### config.mk
export PLATFORM = asap7
export DESIGN_NAME = wm_embed_engine
export DESIGN_NICKNAME = d
export VERILOG_FILES = /design/src/rtl/wm_pkg.sv /design/src/rtl/wm_blend.sv /design/src/rtl/wm_embed_engine.sv
export SDC_FILE = /design/constraint.sdc
export NUM_CORES = 1
export LEC_CHECK = 0
export BUFFER_PORTS_ARGS = -buffer_cell BUFx2_ASAP7_75t_R
export CAP_MARGIN = 10
export CORE_ASPECT_RATIO = 1.5
export CORE_UTILIZATION = 38
export CORNER = BC
export DETAILED_ROUTE_END_ITERATION = 6
export PLACE_DENSITY = 0.55
export SLEW_MARGIN = 25
export SYNTH_ARGS = -nofsm -noshare
export SYNTH_HDL_FRONTEND = slang
export SYNTH_SLANG_ARGS = --single-unit
export TNS_END_PERCENT = 1
### constraint.sdc
# times in ps, capacitances in fF
create_clock -name clk -period 830 [get_ports clk]
set_input_delay 166 -clock clk [delete_from_list [all_inputs] [get_ports clk]]
set_output_delay 166 -clock clk [all_outputs]
set_load 2 [all_outputs]
### src/rtl/wm_pkg.sv
// Shared types and constants for the watermark embedding engine.
package wm_pkg;

    typedef enum logic [2:0] {
        IDLE,
        RD,
        CAP,
        WR,
        DONE
    } state_t;

    localparam int DEF_PIX_W    = 8;
    localparam int DEF_ADDR_W   = 8;
    localparam int DEF_IMG_ROWS = 256;
    localparam int DEF_IMG_COLS = 256;
    localparam int DEF_WM_ROWS  = 64;
    localparam int DEF_WM_COLS  = 64;
    localparam int DEF_WM_W     = 2;
    localparam int DEF_KEY_W    = 8;

    // Largest value representable in a w-bit pixel.
    function automatic logic [31:0] sat_limit(input int w);
        return (32'd1 << w) - 32'd1;
    endfunction

endpackage

### src/rtl/wm_blend.sv
// Combinational weighted blend of an image pixel with a watermark sample,
// scaled back to pixel width and saturated.
module wm_blend
    import wm_pkg::*;
#(
    parameter int PIX_W = DEF_PIX_W,
    parameter int WM_W  = DEF_WM_W
) (
    input  logic [PIX_W-1:0] a1,
    input  logic [PIX_W-1:0] a2,
    input  logic [PIX_W-1:0] pix,
    input  logic [WM_W-1:0]  wm_s,
    output logic [PIX_W-1:0] pix_out
);

    localparam int SUM_W = 2 * PIX_W + 1;
    localparam logic [SUM_W-1:0] LIMIT = SUM_W'(sat_limit(PIX_W));

    logic [PIX_W-1:0] ws;
    logic [SUM_W-1:0] sum;
    logic [SUM_W-1:0] scaled;

    // The watermark sample is placed in the pixel's most significant bits.
    always_comb begin
        ws      = PIX_W'(wm_s) << (PIX_W - WM_W);
        sum     = SUM_W'(a1) * SUM_W'(pix) + SUM_W'(a2) * SUM_W'(ws);
        scaled  = sum >> PIX_W;
        pix_out = (scaled > LIMIT) ? LIMIT[PIX_W-1:0] : scaled[PIX_W-1:0];
    end

endmodule

### src/rtl/wm_embed_engine.sv
// Read-blend-write watermark embedder walking the image in raster order.
// Optional feature: define WM_KEY_SCRAMBLE_EN to XOR samples with a rotating key.
module wm_embed_engine
    import wm_pkg::*;
#(
    parameter int PIX_W    = DEF_PIX_W,
    parameter int ADDR_W   = DEF_ADDR_W,
    parameter int IMG_ROWS = DEF_IMG_ROWS,
    parameter int IMG_COLS = DEF_IMG_COLS,
    parameter int WM_ROWS  = DEF_WM_ROWS,
    parameter int WM_COLS  = DEF_WM_COLS,
    parameter int WM_W     = DEF_WM_W,
    parameter int KEY_W    = DEF_KEY_W
) (
    input  logic              clk,
    input  logic              rst_n,
    input  logic              start,
    input  logic [KEY_W-1:0]  key,
    input  logic [PIX_W-1:0]  a1,
    input  logic [PIX_W-1:0]  a2,
    input  logic [PIX_W-1:0]  IM_data_in,
    input  logic [WM_W-1:0]   WM_data_in,
    output logic [ADDR_W-1:0] Row_IM_addr,
    output logic [ADDR_W-1:0] Col_IM_addr,
    output logic [ADDR_W-1:0] Row_WM_addr,
    output logic [ADDR_W-1:0] Col_WM_addr,
    output logic              IM_RD_WRn,
    output logic              WM_RD_WRn,
    output logic [PIX_W-1:0]  IM_data_out,
    output logic              ready,
    output logic              busy,
    output logic              done
);

    localparam logic [ADDR_W-1:0] LAST_ROW    = ADDR_W'(IMG_ROWS - 1);
    localparam logic [ADDR_W-1:0] LAST_COL    = ADDR_W'(IMG_COLS - 1);
    localparam logic [ADDR_W-1:0] LAST_WM_ROW = ADDR_W'(WM_ROWS - 1);
    localparam logic [ADDR_W-1:0] LAST_WM_COL = ADDR_W'(WM_COLS - 1);

    state_t           state;
    logic [PIX_W-1:0] a1_r;
    logic [PIX_W-1:0] a2_r;
    logic [KEY_W-1:0] key_r;
    logic [WM_W-1:0]  wm_s;
    logic [PIX_W-1:0] pix_next;

`ifdef WM_KEY_SCRAMBLE_EN
    assign wm_s = WM_data_in ^ key_r[WM_W-1:0];
`else
    logic unused_key;
    assign unused_key = ^key_r;
    assign wm_s       = WM_data_in;
`endif

    assign WM_RD_WRn = 1'b1;

    wm_blend #(
        .PIX_W (PIX_W),
        .WM_W  (WM_W)
    ) u_blend (
        .a1      (a1_r),
        .a2      (a2_r),
        .pix     (IM_data_in),
        .wm_s    (wm_s),
        .pix_out (pix_next)
    );

    // Address registers double as the raster counters; the watermark pair
    // wraps on its own tile size so no modulo hardware is needed.
    always_ff @(posedge clk or negedge rst_n) begin
        if (!rst_n) begin
            state       <= IDLE;
            a1_r        <= '0;
            a2_r        <= '0;
            key_r       <= '0;
            Row_IM_addr <= '0;
            Col_IM_addr <= '0;
            Row_WM_addr <= '0;
            Col_WM_addr <= '0;
            IM_RD_WRn   <= 1'b1;
            IM_data_out <= '0;
            ready       <= 1'b1;
            busy        <= 1'b0;
            done        <= 1'b0;
        end else begin
            case (state)
                IDLE: begin
                    if (start) begin
                        a1_r        <= a1;
                        a2_r        <= a2;
                        key_r       <= key;
                        Row_IM_addr <= '0;
                        Col_IM_addr <= '0;
                        Row_WM_addr <= '0;
                        Col_WM_addr <= '0;
                        ready       <= 1'b0;
                        busy        <= 1'b1;
                        state       <= RD;
                    end
                end
                RD: state <= CAP;
                CAP: begin
                    IM_data_out <= pix_next;
                    IM_RD_WRn   <= 1'b0;
                    state       <= WR;
                end
                WR: begin
                    IM_RD_WRn <= 1'b1;
                    key_r     <= (key_r >> WM_W) | (key_r << (KEY_W - WM_W));
                    state     <= RD;
                    if (Col_IM_addr == LAST_COL) begin
                        Col_IM_addr <= '0;
                        Col_WM_addr <= '0;
                        if (Row_IM_addr == LAST_ROW) begin
                            Row_IM_addr <= '0;
                            Row_WM_addr <= '0;
                            done        <= 1'b1;
                            state       <= DONE;
                        end else begin
                            Row_IM_addr <= Row_IM_addr + 1'b1;
                            Row_WM_addr <= (Row_WM_addr == LAST_WM_ROW) ? '0 : Row_WM_addr + 1'b1;
                        end
                    end else begin
                        Col_IM_addr <= Col_IM_addr + 1'b1;
                        Col_WM_addr <= (Col_WM_addr == LAST_WM_COL) ? '0 : Col_WM_addr + 1'b1;
                    end
                end
                DONE: begin
                    done  <= 1'b0;
                    busy  <= 1'b0;
                    ready <= 1'b1;
                    state <= IDLE;
                end
                default: state <= IDLE;
            endcase
        end
    end

endmodule
==> run metrics, run 1 <==
Max Cap Viol=0; grt ovf=0; global-route wire length before repair=2941 um; # diodes=0; Syn Inst Count=slightly above 700; final setup fails=0; Mapped Area=roughly 86 um^2; Initial Util=0.3886; kind of critical path=input port to register; DP HPWL=~1400 um; Vias=~6300; CP arrival=686 ps; dominant synthesized flop cell=DFFASRHQNx1; RSZ-0062 raised after global routing=no; Clock transition at path regs=roughly 16 ps; Final Skew=3.018 ps; die width=around 14 um; Area contributors post-synth=DFFASRHQNx1 28%, FAx1 10%, AND2x2 7.4%, INVx1 7.0%, AO21x1 5.5%; CTS resizes=0; startpoint types=input port; Routed M2 length=around 600 um; root buf cell=BUFx4; cell taking the most area after synthesis=DFFASRHQNx1; CTS tree=done; PortBufs=between 70 and 80; First DRT Iteration DRCs=roughly 140; final wirelength=between 1500 and 2000 um; Async SR Flop Fraction=1.000; register area share after synthesis=0.2784; RePlAce Congestion=0.5550; die area=between 200 and 300 um^2; top cells by count, synth=137 x INVx1, 73 x AND2x2, 63 x DFFASRHQNx1; CP required=between 800 and 900 ps; die height=~20 um; vias in the first global route=around 6200; TNS Setup=0 ps; number of core rows=between 60 and 70; Ys Warns=1; Layout Area Growth over Synthesis=13.43%; post-synthesis cell type count=40; Core ar.=about 220 um^2; largest net degree at the start of global routing=54; DRC errors left=0; minimum clock period after layout=646.0 ps; Hold Path Class=register to register; vias per cell=6.547; Max Fclk=approximately 1500 MHz; Seq cells post-synth=between 60 and 70; I/O Pins=between 80 and 90; Yosys top cell area share=0.2784; Crit. End Element=register; syn_area_per_cell=roughly 0.12 um^2; first-pass detailed-route iteration total=4; slew margin rel.=0.4955; share of layout cells above drive strength 1=0.3514; period utilization=0.7783; Worst Max-Slew Pin Slew=around 160 ps; CTS hold repair buffers=0; # fillers=approximately 1200; Hold Vio Cnt, Final=0; gr usage total=0.07757; later-pin clock latency in the skew report=roughly 48 ps; status=complete, no violations; max-slew violations=0; post-route ant nets=0; TritonCTS Buffers=9; setup bufs post-CTS=0; internal reg-to-reg setup slack=roughly 280 ps; DR WL M3=roughly 1000 um; count leader, synth=INVx1; final net count=~900; Sink Count=63; WL/cell=1.871 um; CP Max Fanout=12; M4 wire len=approximately 110 um; Bufs on Longest Clock Path=2; H-tree depth=3
critical path: stages:
cell	delay [ps]
BUFx2	21
AND2x2	24
AND2x2	18
FAx1	24
AO21x1	23
AO21x1	14
AO21x1	21
OAI21x1	10
INVx1	10
FAx1	18
XNOR2x2	30
FAx1	54
INVx1	13
FAx1	78
XOR2x2	41
AND2x2	15
INVx1	10
OR3x1	24
AOI21x1	13
OR4x1	14
AND4x1	24
AOI22x1	10
final timing paths:
path / from / to / cells past startpoint
max in group asynchronous: rst_n / IM_RD_WRn / 2
hold / removal: IM_data_out[2] / IM_data_out[2] / 1
min in group asynchronous: rst_n / IM_data_out[5] / 1
hold reg to reg: IM_data_out[2] / IM_data_out[2] / 1
setup reg to reg: a2_r[0] / IM_data_out[7] / 22
setup / recovery: WM_data_in[0] / IM_data_out[7] / 22
logic make-up after synthesis:
| group | after synthesis | synth area share |
|---|---|---|
| flip-flops | 63 | 0.2784 |
| other | 1 | 0.0005099 |
| AND/OR/NAND/NOR | 221 | 0.2330 |
| buffers and inverters | 169 | 0.1006 |
| AO/OA/AOI/OAI | 162 | 0.2053 |
| adder cells (fa/ha/maj) | 53 | 0.1168 |
| XOR/XNOR | 35 | 0.06543 |
cells in the final DEF, fill, tap and decap left out, drive strengths merged:
cell,instances
INV,142
BUF,88
AND2,73
TIEHI,64
DFFASRHQN,63
AO21,55
FA,42
OA21,31
AND3,31
OR3,31
NOR2,23
OA211,22
XNOR2,21
NAND2,21
OR2,19
OAI21,15
XOR2,14
AND4,11
MAJ,11
AOI22,9
AO32,8
AOI21,7
OR4,7
AO22,4
AO221,4
AOI211,3
OAI22,3
AND5,3
OR5,2
OA22,1
metrics by stage:
step	utilization	hold WS, ps	setup WS, ps	instance area, um^2	instances
4_1_cts	0.4408	38.77	187.6	97.31	962
3_5_place_dp	0.4320	38.53	136.3	95.38	946
2_1_floorplan	-	36.96	180.0	88.54	767
6_report	0.4408	38.52	184.0	97.31	962
3_3_place_gp	0.4320	38.19	142.6	95.38	946
5_1_grt	0.4408	39.79	166.2	97.31	962
state kept, by name (all words and copies together) (netlist names):
signal,count
Col_IM_addr,8
Col_WM_addr,8
IM_data_out,8
Row_IM_addr,8
Row_WM_addr,8
a1_r,8
a2_r,8
state,3
IM_RD_WRn,1
busy,1
done,1
ready,1
layer usage:
| layer | track usage | share of wire |
|---|---|---|
| M7 | 0 | 0 |
| M5 | 0.02171 | 0.030 |
| M6 | 0 | 0 |
| M3 | 0.1907 | 0.58 |
| M4 | 0.01862 | 0.062 |
| M2 | 0.1404 | 0.33 |
cell type report:
type | count | area, um^2 | area share
clock buffer | 15 | 1.837 | 0.01888
inverter | 141 | 6.226 | 0.06398
tie | 64 | 2.799 | 0.02877
tap | 134 | 3.907 | 0.04016
timing repair buffer | 73 | 5.336 | 0.05484
multi-input combinational | 471 | 53.23 | 0.5470
sequential | 63 | 23.88 | 0.2454
clock inverter | 1 | 0.08748 | 0.0008990
Power of run 1 is left out: the tool's default activity adds up to more than one toggle a clock period on the data nets, which glitch-free logic cannot reach.
==> run 2: changes to the inputs <==
--- a/config.mk
+++ b/config.mk
@@ -5,6 +5,7 @@
 export SDC_FILE = /design/constraint.sdc
 export NUM_CORES = 1
 export LEC_CHECK = 0
+export ABC_AREA = 1
 export BUFFER_PORTS_ARGS = -buffer_cell BUFx2_ASAP7_75t_R
 export CAP_MARGIN = 10
 export CORE_ASPECT_RATIO = 1.5
==> constraint.sdc (replaced) <==
# times in ps, capacitances in fF
create_clock -name clk -period 640 [get_ports clk]
set_input_delay 128 -clock clk [delete_from_list [all_inputs] [get_ports clk]]
set_output_delay 128 -clock clk [all_outputs]
set_load 2 [all_outputs]
==> run 2 against run 1 <==
Compared with the run above: final cell count rose by 0.62%; synthesized cell count shrank 0.57%; non-clock buffer count rose by 1; sequential share of layout area is 0.61 points higher; via count shrank 9.9%; die area decreased by 3.3%; core utilization increased by 0.37 points; cell area is 2.4% lower; global-route usage fell by 0.24 points; sequential cell count stayed put; synthesized area down 3.7%; routed wire length is 10% lower; critical endpoint is now IM_data_out[1]; largest cell class unchanged; highest routed layer unchanged.
==> run metrics, run 2 <==
status=complete, no violations; startpoint types=input port; RSZ-0062 raised after global routing=no; later-pin clock latency in the skew report=48 ps; gr usage total=0.07516; Ys Warns=1; CTS hold repair buffers=0; Pwr per Cell Area=~2500 nW/um^2; count leader, synth=INVx1; Sink Count=63; largest net degree at the start of global routing=44; Max Cap Viol=0; final setup fails=0; global-route wire length before repair=2704 um; max-slew violations=0; # fillers=1152; peak supply drop=about 0.74 mV; period utilization=0.8580; Initial Util=0.3866; worst setup margin=a little over 90 ps; top cells by count, synth=162 x INVx1, 107 x NOR2x1, 63 x DFFASRHQNx1; syn_area_per_cell=0.1180 um^2; dominant synthesized flop cell=DFFASRHQNx1; Final Skew=3.924 ps; worst r2r src=a1_r[6]; first-pass detailed-route iteration total=4; DP HPWL=1377 um; CTS tree=done; post-route ant nets=0; RePlAce Congestion=between 0.5 and 0.6; number of core rows=between 60 and 70; final wirelength=approximately 1600 um; cell taking the most area after synthesis=DFFASRHQNx1; Layout Area Growth over Synthesis=14.95%; Bufs on Longest Clock Path=2; # diodes=0; Lkg Pwr=~57 nW; Crit. End Element=register; kind of critical path=input port to register; CTS resizes=0; slew margin rel.=0.4534; Syn Inst Count=700; Max Fclk=1821 MHz; vias in the first global route=~5800; Mapped Area=between 80 and 90 um^2; share of layout cells above drive strength 1=0.2392; register area share after synthesis=0.2891; CP Max Fanout=7; CP required=672 ps; Hold Vio Cnt, Final=0; Yosys top cell area share=0.2891; I/O Pins=a little over 80; final net count=911; setup bufs post-CTS=0; post-synthesis cell type count=33; First DRT Iteration DRCs=147; vias per cell=roughly 6; minimum clock period after layout=roughly 550 ps; FF-to-FF path depth=18; die area=about 280 um^2; Worst Max-Slew Pin Slew=174.9 ps; Core ar.=about 210 um^2; die width=14.04 um; internal reg-to-reg setup slack=153 ps; Async SR Flop Fraction=1.000; most common cell after layout, fill and taps aside=INVx1; WHS Endpoint=IM_data_out[3]; Seq cells post-synth=63; grt ovf=0; Area contributors post-synth=DFFASRHQNx1 29%, NOR2x1 11%, FAx1 10%, INVx1 8.6%, AO21x1 5.6%; most frequent cells in the layout=162 x INVx1, 107 x NOR2x1, 73 x BUFx2, 64 x TIEHIx1, 63 x DFFASRHQNx1; H-tree depth=3; R2R Path End=IM_data_out[1]; Hold Crit Depth=1; TNS Setup=0 ps; CP arrival=just under 600 ps; TritonCTS Buffers=9; die height=20.06 um; root buf cell=BUFx4; Clock transition at path regs=15 ps; PortBufs=72; dpl ws=41.81 ps; fin util=0.4444; Hold Path Class=register to register; Vias=about 5700; DRC errors left=0; WL/cell=approximately 1.7 um; Worst Min Path Start=IM_data_out[3]
==> run 2: cell types whose count changed after synthesis, sizes merged, moves of 19 or more <==
cell,delta
NOR2,+85
AND2,-33
OR3,-30
INV,+28
NAND2,+25
OA211,-19
==> run 2: cells by family (layout without fill, tap and decap cells) <==
kind of cell | Yosys count | after routing | synth area share
AOI/OAI and AO/OA | 128 | 128 | 0.1645
and+or+nand+nor | 246 | 246 | 0.2655
other | 1 | 64 | 0.0005296
DFF | 63 | 63 | 0.2891
xor gates and xnor gates | 34 | 34 | 0.06620
adders and majority gates | 43 | 43 | 0.1054
buffers and inverters | 185 | 258 | 0.1087
==> run 2: final cells by class <==
| class | instances | area [um^2] | area share |
|---|---|---|---|
| flip-flops and latches | 63 | 23.88 | 0.2515 |
| multi-input cells | 451 | 49.69 | 0.5233 |
| tie cells | 64 | 2.799 | 0.02948 |
| clock inverters | 2 | 0.1458 | 0.001536 |
| clock buffers | 13 | 1.633 | 0.01720 |
| repair buffers | 74 | 5.424 | 0.05713 |
| well taps | 132 | 3.849 | 0.04054 |
| inverters | 169 | 7.523 | 0.07924 |
==> run 2: metrics by stage <==
stage	cells	cell area (um^2)	power, mW	hold slack, ps
detailed placement	953	93.17	0.1198	39.96
global route	968	94.95	0.2470	40.72
finish	968	94.95	0.2365	40.19
floorplan	763	85.35	0.1095	38.26
CTS	968	94.95	0.2399	40.29
global placement	953	93.17	0.1196	39.48
==> run 2: critical path: stages <==
cell and delay [ps]:
BUFx2 19, INVx1 21, NOR2x1 18, AND2x2 23
FAx1 15, INVx1 14, OA21x2 17, AOI21x1 13
AO21x1 14, AND2x2 17, NOR2x1 8, INVx1 12
NOR2x1 12, AO21x1 21, FAx1 16, INVx1 12
FAx1 64, AND3x1 26, OR2x2 21, NOR2x1 13
AOI221x1 17, OAI21x1 18, NOR2x1 22, AOI22x1 17
==> run 2: worst max path at each step <==
stage	cells after the start	start	slack, ps	to
floorplan	24	WM_data_in[1]	74	IM_data_out[1]
global placement	24	WM_data_in[1]	45	IM_data_out[1]
detailed placement	24	WM_data_in[1]	42	IM_data_out[1]
CTS	24	WM_data_in[1]	92	IM_data_out[1]
global route	24	WM_data_in[1]	73	IM_data_out[1]
finish	24	WM_data_in[1]	91	IM_data_out[1]
==> run 2: layer usage <==
layer	GRT usage	wire length, um	vias up
M7	0	0	-
M6	0	0	0
M5	0.02499	58	0
M4	0.02346	94	53
M3	0.1751	928	201
M2	0.1378	539	3167
M1	-	-	2251
==> run 2: power by group <==
group | internal (mW) | switching, mW
Clock | 0.0649 | 0.0544
Sequential | 0.0880 | 0.000453
Combinational | 0.00901 | 0.0197
Total | 0.162 | 0.0745
No activity file was read; power rests on OpenSTA's default activity.
==> run 3: changes to the inputs <==
--- a/config.mk
+++ b/config.mk
@@ -5,7 +5,6 @@
 export SDC_FILE = /design/constraint.sdc
 export NUM_CORES = 1
 export LEC_CHECK = 0
-export ABC_AREA = 1
 export BUFFER_PORTS_ARGS = -buffer_cell BUFx2_ASAP7_75t_R
 export CAP_MARGIN = 10
 export CORE_ASPECT_RATIO = 1.5
==> run 3 against run 2 <==
Compared with the run above: first-iteration DRC count decreased by 8.8%; final cell count rose by 0.10%; cell area rose by 3.2%; core utilization decreased by 0.058 points; global-route usage increased by 0.24 points; setup slack worse by 38 ps; worst hold slack got worse by 1.7 ps; sequential share of layout area down 0.78 points; register-to-register slack worse by 66 ps; non-clock buffer count rose by 6; fmax shrank 6.5%; via count up 10%; critical path type unchanged.
==> run metrics, run 3 (synthesis results as in run 1) <==
max-slew violations=0; DRC errors left=0; number of core rows=67; CTS tree=done; share of layout cells above drive strength 1=0.3569; dpl ws=6.967 ps; largest net degree at the start of global routing=64; Final Skew=between 3 and 4 ps; global-route wire length before repair=2947 um; vias per cell=around 6.5; kind of critical path=input port to register; Max Cap Viol=0; most common cell after layout, fill and taps aside=INVx1; H-tree depth=3; WL/cell=approximately 1.9 um; Worst Min Path Start=IM_data_out[2]; # diodes=0; CTS resizes=0; final setup fails=0; setup bufs post-CTS=0; vias in the first global route=slightly above 6000; grt ovf=0; final net count=approximately 910; internal reg-to-reg setup slack=87 ps; First DRT Iteration DRCs=134; slew margin rel.=0.5762; RSZ-0062 raised after global routing=no; Layout Area Growth over Synthesis=14.22%; root buf cell=BUFx4; Clock transition at path regs=between 15 and 20 ps; worst r2r src=a2_r[1]; die height=20.40 um; Worst Max-Slew Pin Slew=around 140 ps; Core ar.=between 200 and 250 um^2; Initial Util=0.3886; I/O Pins=just over 80; PortBufs=roughly 70; WHS Endpoint=IM_data_out[2]; Hold Vio Cnt, Final=0; Hold Path Class=register to register; R2R Path End=IM_data_out[0]; gr usage total=0.07760; Max Fclk=approximately 1700 MHz; CP required=approximately 670 ps; area of the multi-input gates=about 53 um^2; most frequent cells in the layout=137 x INVx1, 75 x BUFx2, 73 x AND2x2, 64 x TIEHIx1, 63 x DFFASRHQNx1; register area=23.88 um^2; worst setup margin=~53 ps; startpoint types=input port; CTS hold repair buffers=0; # fillers=approximately 1200; die area=291.1 um^2; dpl cells=between 900 and 1000; Vias=between 6000 and 7000; status=complete, no violations; post-route non-filler standard cell count=about 970; die width=14.27 um; final wirelength=~1800 um; Sink Count=63; CP Max Fanout=7; later-pin clock latency in the skew report=about 48 ps; TNS Setup=0 ps; Crit. End Element=register; period utilization=0.9172; minimum clock period after layout=slightly below 600 ps; FF-to-FF path depth=21; DP HPWL=~1400 um; Hold Crit Depth=1; Bufs on Longest Clock Path=2; first-pass detailed-route iteration total=4; RePlAce Congestion=0.5621; CP arrival=between 600 and 700 ps; TritonCTS Buffers=9; crit path from=WM_data_in[1]; post-route ant nets=0
run 3: changes by cell type in the layout (fill, tap and decap cells not counted), sizes merged, moves of 12 or more:
cell	delta
XNOR2	+16
OR2	+15
XOR2	-15
INV	-27
NAND2	-25
OR3	+30
OA211	+19
NOR2	-85
AND3	-13
OA21	+12
AND2	+33
run 3: final cells by class:
class | count | area share
Tap cell | 134 | 0.03988
Timing Repair Buffer | 80 | 0.06547
Inverter | 141 | 0.06353
Sequential cell | 63 | 0.2437
Clock buffer | 13 | 0.01339
Tie cell | 64 | 0.02857
Multi-Input combinational cell | 471 | 0.5432
Clock inverter | 3 | 0.002232
run 3: metal layers:
layer	global-route usage	up-vias	wire, um	share of wire
M7	0	-	0	0
M6	0	0	0	0
M5	0.02214	0	56	0.031
M4	0.01755	54	96	0.053
M3	0.1872	243	1032	0.57
M2	0.1453	3563	621	0.34
M1	-	2403	-	-
run 3: worst max path at each step:
stage	end	slack (ps)
detailed placement	IM_data_out[0]	7
finish	IM_data_out[0]	53
global route	IM_data_out[1]	33
global placement	IM_data_out[0]	11
CTS	IM_data_out[2]	55
floorplan	IM_data_out[7]	28
run 3: metrics by stage:
stage                       util  area (um^2)  hold slack (ps)
after floorplan                -        88.54            36.96
after global placement    0.4340        95.82            38.19
after detailed placement  0.4340        95.82            38.49
after CTS                 0.4410        97.35            38.71
after global routing      0.4439        97.99            39.38
final                     0.4439        97.99            38.46
run 3: critical path: stages:
cell and delay [ps]:
BUFx2 12, AND2x2 17, AND2x2 17, FAx1 26
AO21x1 19, AO21x1 13, AO21x1 20, OAI21x1 13
INVx1 11, FAx1 42, XOR2x2 32, FAx1 30
INVx1 13, FAx1 58, XOR2x2 36, NAND2x1 9
OA211x2 27, AO21x1 16, AO21x2 23, AO21x1 36
AOI22x1 17
Power of run 3 is left out for the same reason.
